===== src/rtl/clk_reset_pkg.sv =====
// Shared types and helpers for the clock/reset sequencer: FSM encodings and
// sizing of the single shared timer.
package clk_reset_pkg;

    typedef enum logic [2:0] {
        PLL_RST   = 3'd0,
        WAIT_LOCK = 3'd1,
        STABLE    = 3'd2,
        RELEASE   = 3'd3,
        RUN       = 3'd4
    } seq_state_e;

    // Timer must reach (largest terminal count - 1); never narrower than 1 bit.
    function automatic int timer_w(input int a, input int b, input int c, input int d);
        int m;
        m = a;
        if (b > m) m = b;
        if (c > m) m = c;
        if (d > m) m = d;
        return (m > 1) ? $clog2(m) : 1;
    endfunction

endpackage


===== src/rtl/sync_bit.sv =====
// N-deep single-bit synchroniser with synchronous clear.
module sync_bit #(
    parameter int N = 2
) (
    input  logic clk,
    input  logic clr,
    input  logic d,
    output logic q
);

    logic [N-1:0] sr;

    always_ff @(posedge clk) begin
        if (clr) sr <= '0;
        else     sr <= {sr[N-2:0], d};
    end

    assign q = sr[N-1];

endmodule


===== src/rtl/clk_reset_seq.sv =====
// PLL lock supervisor: resets the PLL, qualifies lock, releases NCH reset
// channels in staggered order, and re-holds reset on lock loss.
module clk_reset_seq
    import clk_reset_pkg::*;
#(
    parameter int NSYNC          = 4,
    parameter int PLL_RST_CYCLES = 16,
    parameter int TIMEOUT_CYCLES = 65536,
    parameter int STABLE_CYCLES  = 256,
    parameter int NCH            = 3,
    parameter int STAGGER        = 8,
    parameter int CNT_W          = 8
) (
    input  logic             clk,
    input  logic             rst,
    input  logic             lock_raw,
    output logic             pll_resetb,
    output logic [NCH-1:0]   rst_out,
    output logic             ready,
    output logic [CNT_W-1:0] relock_count,
    output logic             timeout_err
);

    localparam int TW = timer_w(TIMEOUT_CYCLES, STABLE_CYCLES, PLL_RST_CYCLES,
                                STAGGER * (NCH - 1) + 1);

    logic          lock_s;
    seq_state_e    state;
    logic [TW-1:0] timer;

    sync_bit #(.N(NSYNC)) u_lock_sync (
        .clk (clk),
        .clr (rst),
        .d   (lock_raw),
        .q   (lock_s)
    );

    always_ff @(posedge clk) begin
        if (rst) begin
            state        <= PLL_RST;
            timer        <= '0;
            pll_resetb   <= 1'b0;
            rst_out      <= '1;
            ready        <= 1'b0;
            relock_count <= '0;
            timeout_err  <= 1'b0;
        end else begin
            timer <= timer + 1'b1;
            unique case (state)
                PLL_RST: begin
                    if (int'(timer) == PLL_RST_CYCLES - 1) begin
                        state      <= WAIT_LOCK;
                        timer      <= '0;
                        pll_resetb <= 1'b1;
                    end
                end
                WAIT_LOCK: begin
                    if (lock_s) begin
                        state <= STABLE;
                        timer <= '0;
                    end else if (int'(timer) == TIMEOUT_CYCLES - 1) begin
                        state       <= PLL_RST;
                        timer       <= '0;
                        pll_resetb  <= 1'b0;
                        timeout_err <= 1'b1;
                    end
                end
                STABLE: begin
                    if (!lock_s) begin
                        state <= WAIT_LOCK;
                        timer <= '0;
                    end else if (int'(timer) == STABLE_CYCLES - 1) begin
                        // Channel 0 drops on the same edge RELEASE is entered.
                        state      <= RELEASE;
                        timer      <= '0;
                        rst_out[0] <= 1'b0;
                    end
                end
                RELEASE: begin
                    if (!lock_s) begin
                        state   <= WAIT_LOCK;
                        timer   <= '0;
                        rst_out <= '1;
                        ready   <= 1'b0;
                    end else if (int'(timer) == STAGGER * (NCH - 1)) begin
                        state <= RUN;
                        timer <= '0;
                        ready <= 1'b1;
                    end else begin
                        for (int i = 1; i < NCH; i++)
                            if (int'(timer) + 1 == STAGGER * i) rst_out[i] <= 1'b0;
                    end
                end
                RUN: begin
                    if (!lock_s) begin
                        state   <= WAIT_LOCK;
                        timer   <= '0;
                        rst_out <= '1;
                        ready   <= 1'b0;
                        if (relock_count != '1) relock_count <= relock_count + 1'b1;
                    end else begin
                        timer <= '0;
                    end
                end
                default: begin
                    state <= PLL_RST;
                    timer <= '0;
                end
            endcase
        end
    end

endmodule


===== config.mk =====
export PLATFORM = ihp-sg13g2
export DESIGN_NAME = clk_reset_seq
export DESIGN_NICKNAME = d
export VERILOG_FILES = /design/src/rtl/clk_reset_pkg.sv /design/src/rtl/sync_bit.sv /design/src/rtl/clk_reset_seq.sv
export SDC_FILE = /design/constraint.sdc
export NUM_CORES = 1
export LEC_CHECK = 0
export BUFFER_PORTS_ARGS = -buffer_cell sg13g2_buf_2
export CAP_MARGIN = 20
export CORE_MARGIN = 20
export CORE_UTILIZATION = 45
export DETAILED_ROUTE_END_ITERATION = 16
export GPL_TIMING_DRIVEN = 0
export PLACE_DENSITY = 0.71
export SLEW_MARGIN = 20
export SYNTH_ARGS = -nofsm -noshare
export SYNTH_HDL_FRONTEND = slang
export SYNTH_HIERARCHICAL = 1
export SYNTH_SLANG_ARGS = --single-unit
export TNS_END_PERCENT = 1

===== constraint.sdc =====
create_clock -name clk -period 1.5 [get_ports clk]
set_input_delay 0.15 -clock clk [delete_from_list [all_inputs] [get_ports clk]]
set_output_delay 0.15 -clock clk [all_outputs]
set_load 0.02 [all_outputs]

==> results of run 1 <==
## per-stage QoR
step / cell area (sq um) / total power [mW] / util
global route: 4120 / 1.88 / 0.565
floorplan: 3770 / 1.38 / -
CTS: 4120 / 1.84 / 0.564
global placement: 3920 / 1.39 / 0.536
finish: 4120 / 1.82 / 0.565
detailed placement: 3970 / 1.39 / 0.544
## per-layer routing
layer   vias up  track usage
Metal1      864            -
Metal2      659        0.138
Metal3       38       0.0757
Metal4        0            0
Metal5        -            0
## state kept, by name, indices dropped and copies added, names as in the netlist
| signal | count |
|---|---|
| timer | 16 |
| ready | 1 |
| rst_out | 3 |
| timeout_err | 1 |
| relock_count | 8 |
| pll_resetb | 1 |
| u_lock_sync/sr | 4 |
| state | 3 |
## Yosys cell counts, drive strengths merged
| cell type | instances | area share |
|---|---|---|
| o21ai | 7 | 0.018 |
| or3 | 1 | 0.0036 |
| xnor2 | 11 | 0.045 |
| or4 | 1 | 0.0046 |
| a21oi | 7 | 0.018 |
| buf | 10 | 0.026 |
| nor3 | 10 | 0.028 |
| or2 | 6 | 0.017 |
| nand2b | 5 | 0.013 |
| nor2b | 5 | 0.013 |
| nor2 | 32 | 0.067 |
| and4 | 4 | 0.017 |
| a21o | 2 | 0.0072 |
| and2 | 4 | 0.010 |
| nor4 | 6 | 0.022 |
| nand2 | 15 | 0.031 |
| a22oi | 7 | 0.022 |
| nand4 | 5 | 0.015 |
| and3 | 2 | 0.0072 |
| tiehi | 2 | 0.0041 |
| nand3b | 1 | 0.0036 |
| xor2 | 9 | 0.037 |
| dfrbpq | 37 | 0.52 |
| nand3 | 15 | 0.039 |
| inv | 11 | 0.017 |
## power breakdown
part	total, mW	switching [mW]	internal, mW
Combinational	0.0391	0.0263	0.0128
Clock	0.442	0.216	0.225
Sequential	1.34	0.00726	1.33
## cells by family after synthesis
kind of cell	after synthesis	synth area share
AOI/OAI and AO/OA	23	0.0649
xor gates and xnor gates	20	0.0826
buffers and inverters	21	0.0428
DFF	37	0.516
other	2	0.00413
and+or+nand+nor	112	0.290
## timing repair
| item | 4_1_cts | 5_1_grt |
|---|---|---|
| gates resized for setup | 0 | 1 |
| hold endpoints to repair | 0 | 0 |
| setup buffers | 0 | 0 |
| endpoints found under the setup margin | 0 | 8 |
| hold buffers | 0 | 0 |
## area by class of cell
type / instances / share of cell area
multi-input cells: 155 / 0.374
tie cells: 37 / 0.0651
clock inverters: 3 / 0.00396
clock buffers: 9 / 0.0317
inverters: 11 / 0.0145
plain buffers: 10 / 0.0220
flip-flops and latches: 37 / 0.440
repair buffers: 24 / 0.0493
## worst min path at each step
stage                      start           endpoint  slack [ps]
2_1_floorplan                rst  u_lock_sync/sr[0]         200
3_3_place_gp   u_lock_sync/sr[0]  u_lock_sync/sr[1]         250
3_5_place_dp   u_lock_sync/sr[2]  u_lock_sync/sr[3]         250
4_1_cts                      rst  u_lock_sync/sr[3]          30
5_1_grt                      rst  u_lock_sync/sr[3]          20
6_report                     rst  u_lock_sync/sr[3]          40
## critical path: stages, from the launching register on
cell,delay (ps)
dfrbpq_1,190
buf_8,70
buf_1,140
nand4_1,260
nor3_2,280
nand3_1,160
xor2_1,120
nor2_1,70
==> run metrics, run 1 <==
status completed; RSZ-0062 raised after global routing no; vias per cell 5.46; Seq cells post-synth 37; fillcell total 416; port bufs 16; area of the multi-input gates 1540 sq um; Root Buffer Master buf_4; die area 16500 sq um; initial DRC count 58; Starting Density 0.481; register area 1810 sq um; Tcrit/Tclk final 0.951; Worst-Skew Late Latency 220 ps; Register-to-Register Path Depth 7; total CTS buffers 9; worst hold slack 42.5 ps; Cells after DPL 274; Tot GR Track Use 0.0516; final worst path period need 1430 ps; Sink Count 37; r2r endpoint timer[11]; DP Worst Slack 80.8 ps; Die H 128 microns; Final setup viols 0; critical path startpoint timer[4]; Clk pin slew, worst setup/hold paths 40 ps; pin count of the biggest net entering global routing 9; setup ws final 74.2 ps; Non-Filler Instances 286; last element of the critical path timer[11]; Yosys Warn Count 4; Max Used Layer Metal4; count of different cell masters after synthesis 31; post-layout net count 288; mapped cell area 3520 sq um; via count 1561; H-tree Lvls 3; worst hold path class input port to flip-flop; initial antenna violation count 0; relative slew slack 0.831; kind of critical path flip-flop to flip-flop; Max Root-Sink Buffers 2; ANT nets after route 0; CTS tree done; final wirelength 5.71 mm; worst slew pin tran 423 ps; r2r startpoint timer[4]; RD Place Congestion 0.483; CP arrival 1520 ps; Layout area overhead 17.3%; Metal4 WL post-DR 210 microns; Hold Fails Final Rpt 0; final slew viol count 0; die span in x 128 microns; Max Clk Rate 0.701 GHz; Antenna diodes 0; crit end category flip-flop; post-synthesis cell count 215; hpwl dp 4.45 mm; worst-path fanout max 8; peak supply drop 3.06 mV; most frequent cells in the layout dfrbpq_1, tiehi, nor2_1, buf_2, buf_1; share of post-route cells with drive strength above 1 0.119; register area share after synthesis 0.516; Metal2 Wirelength 3.13 mm; Critical Path Start Type flip-flop; Syn Area/Cell 16.4 sq um; row count 22; WL/cell 20.0 microns; vias in the first global route 1568; hold-critical path depth 2; leak pwr 212 nW; TNS Setup 0 ps; DRC viols 0; Overflow after GRT 0; max-cap viol count 0; cell area power density 441 nW/um^2; Core Box Area 7300 sq um; io pins 17; Well Taps 0; r2r setup slk 70 ps; Pre-Repair DR Iteration Count 4; Routed Metal3 length 2.37 mm; Worst EP required 1600 ps; global-route wire length before repair 9.14 mm; skew final 4.39 ps; max-fanout violation count 0
Power figures use the tool's default switching activity.
==> inputs of run 2 (changes only) <==
--- a/config.mk
+++ b/config.mk
@@ -7,11 +7,13 @@
 export LEC_CHECK = 0
 export BUFFER_PORTS_ARGS = -buffer_cell sg13g2_buf_2
 export CAP_MARGIN = 20
+export CELL_PAD_IN_SITES_DETAIL_PLACEMENT = 0
+export CELL_PAD_IN_SITES_GLOBAL_PLACEMENT = 1
 export CORE_MARGIN = 20
 export CORE_UTILIZATION = 45
 export DETAILED_ROUTE_END_ITERATION = 16
 export GPL_TIMING_DRIVEN = 0
-export PLACE_DENSITY = 0.71
+export PLACE_DENSITY = 0.84
 export SLEW_MARGIN = 20
 export SYNTH_ARGS = -nofsm -noshare
 export SYNTH_HDL_FRONTEND = slang
==> run 2 against run 1 <==
Sequential power hardly changed. Final area is 0.62% higher. Sequential cell count stayed put. Via count is 0.19% lower. Register-to-register slack better by 80 ps. Critical path depth is 1 higher. Sequential share of layout area is 0.27 points lower.
==> run metrics, run 2 (synthesis results as in run 1) <==
status completed; DP Worst Slack 80.9 ps (+0.0354 ps); post-layout util 0.568 (+0.00348); port bufs 16 (unchanged); Overflow after GRT 0 (unchanged); Final setup viols 0 (unchanged); DRC viols 0 (unchanged); CP peak stage delay 220 ps (-60 ps); fillcell total 409 (-1.7%); hpwl dp 4.25 mm (-4.7%); leak pwr 212 nW (-0.18%); Clk pin slew, worst setup/hold paths 40 ps (about the same); Pre-Repair DR Iteration Count 4 (unchanged); relative slew slack 0.888 (+0.0564); Root Buffer Master buf_4; most frequent cells in the layout dfrbpq_1, tiehi, nor2_1, buf_2, buf_1; final wirelength 5.60 mm (-1.9%); cell area power density 441 nW/um^2 (-0.16%); Tcrit/Tclk final 0.899 (-0.0510); skew final 4.40 ps (+0.0169 ps); H-tree Lvls 3 (unchanged); total CTS buffers 9 (unchanged); die span in x 128 microns (unchanged); critical path, cell by cell buf_8 -> buf_1 -> nand4_1 -> buf_4 -> nor3_2 -> nand3_1 -> a22oi_1 -> nor2_1; Hold Fails Final Rpt 0 (unchanged); max-cap viol count 0 (unchanged); Worst EP required 1610 ps (about the same); CP arrival 1460 ps (-60 ps); placed cell area 3970 sq um (unchanged); initial DRC count 94 (+62%); share of post-route cells with drive strength above 1 0.125 (+0.00655); global-route wire length before repair 9.42 mm (+3.2%); Layout area overhead 18.0%; via count 1558 (-0.19%); vias per cell 5.43 (-0.54%); final worst path period need 1350 ps (-76.6 ps); Worst path slowest cell nor3_2; final slew viol count 0 (unchanged); setup ws final 151 ps (+76.6 ps); Antenna diodes 0 (unchanged); worst-path fanout max 8 (unchanged); Worst-Skew Late Latency 230 ps (about the same); Critical Path Start Type flip-flop; Core Box Area 7300 sq um (unchanged); die area 16500 sq um (unchanged); Max Root-Sink Buffers 2 (unchanged); ANT nets after route 0 (unchanged); RD Place Congestion 0.471 (-2.5%); io pins 17 (unchanged); Biggest register timer; CTS tree done; worst hold slack 40.0 ps (-2.46 ps); worst slew pin tran 282 ps (-141 ps); kind of critical path flip-flop to flip-flop; Max Clk Rate 0.741 GHz (+5.7%); crit end category flip-flop; fin area 4150 sq um (+0.62%); Tot Pwr 1.83 mW (+0.45%); Well Taps 0 (unchanged); Largest register FFs 16 (unchanged); Tot GR Track Use 0.0524 (+0.000754); RSZ-0062 raised after global routing no; peak supply drop 3.69 mV (+21%); Die H 128 microns (unchanged); initial antenna violation count 0 (unchanged); pin count of the biggest net entering global routing 9 (unchanged); worst hold path class input port to flip-flop; WL/cell 19.5 microns (-2.3%); Non-Filler Instances 287 (+0.35%); max-fanout violation count 0 (unchanged); Cells after DPL 274 (unchanged); vias in the first global route 1660 (+5.9%); Starting Density 0.481 (unchanged); post-layout net count 289 (+0.35%); row count 22 (unchanged); Sink Count 37 (unchanged); TNS Setup 0 ps (unchanged); biggest regs timer: 16 flops, relock_count: 8 flops, u_lock_sync/sr: 4 flops
## run 2: cell count changes in the layout (fill, tap and decap cells not counted)
cell and delta:
nor4_1 -1, buf_4 +1, nor4_2 +1
## run 2: area by class of cell
| class | count | area, sq um | share of cell area |
|---|---|---|---|
| Buffer | 10 | 90.7 | 0.0219 |
| Timing Repair Buffer | 25 | 218 | 0.0525 |
| Clock inverter | 3 | 16.3 | 0.00394 |
| Tie cell | 37 | 269 | 0.0647 |
| Multi-Input combinational cell | 155 | 1550 | 0.374 |
| Clock buffer | 9 | 131 | 0.0315 |
| Inverter | 11 | 59.9 | 0.0144 |
| Sequential cell | 37 | 1810 | 0.437 |
## run 2: worst max-delay path: cells and delay by family, from the launching register on
family                 cells  cell delay, ps
buffers and inverters      3             320
and+or+nand+nor            4             580
AOI/OAI and AO/OA          1             120
DFF                        1             190
## run 2: path summary, 6_finish.rpt
| check | start | endpoint | slack [ps] | cells past startpoint |
|---|---|---|---|---|
| setup reg to reg | timer[4] | pll_resetb | 150 | 8 |
| hold reg to reg | u_lock_sync/sr[0] | u_lock_sync/sr[1] | 260 | 1 |
| hold / removal | rst | u_lock_sync/sr[1] | 40 | 2 |
| setup / recovery | timer[4] | pll_resetb | 150 | 8 |
## run 2: metal layers
metal | vias to the layer above | wire length [microns] | part of all wire | global-route usage
Metal5 | - | 0 | 0 | 0
Metal4 | 0 | 112 | 0.020 | 0
Metal3 | 31 | 2410 | 0.43 | 0.0774
Metal2 | 665 | 3080 | 0.55 | 0.140
Metal1 | 862 | - | - | -
## run 2: timing repair
item,in CTS,in global routing
gates resized for setup,0,2
setup endpoints to repair,0,12
hold buffers,0,0
setup buffers,0,1
## run 2: report_power, final
group          switching [mW]  total [mW]  internal, mW
sequential            0.00719        1.34          1.33
clock                   0.224       0.450         0.225
combinational          0.0270      0.0398        0.0128
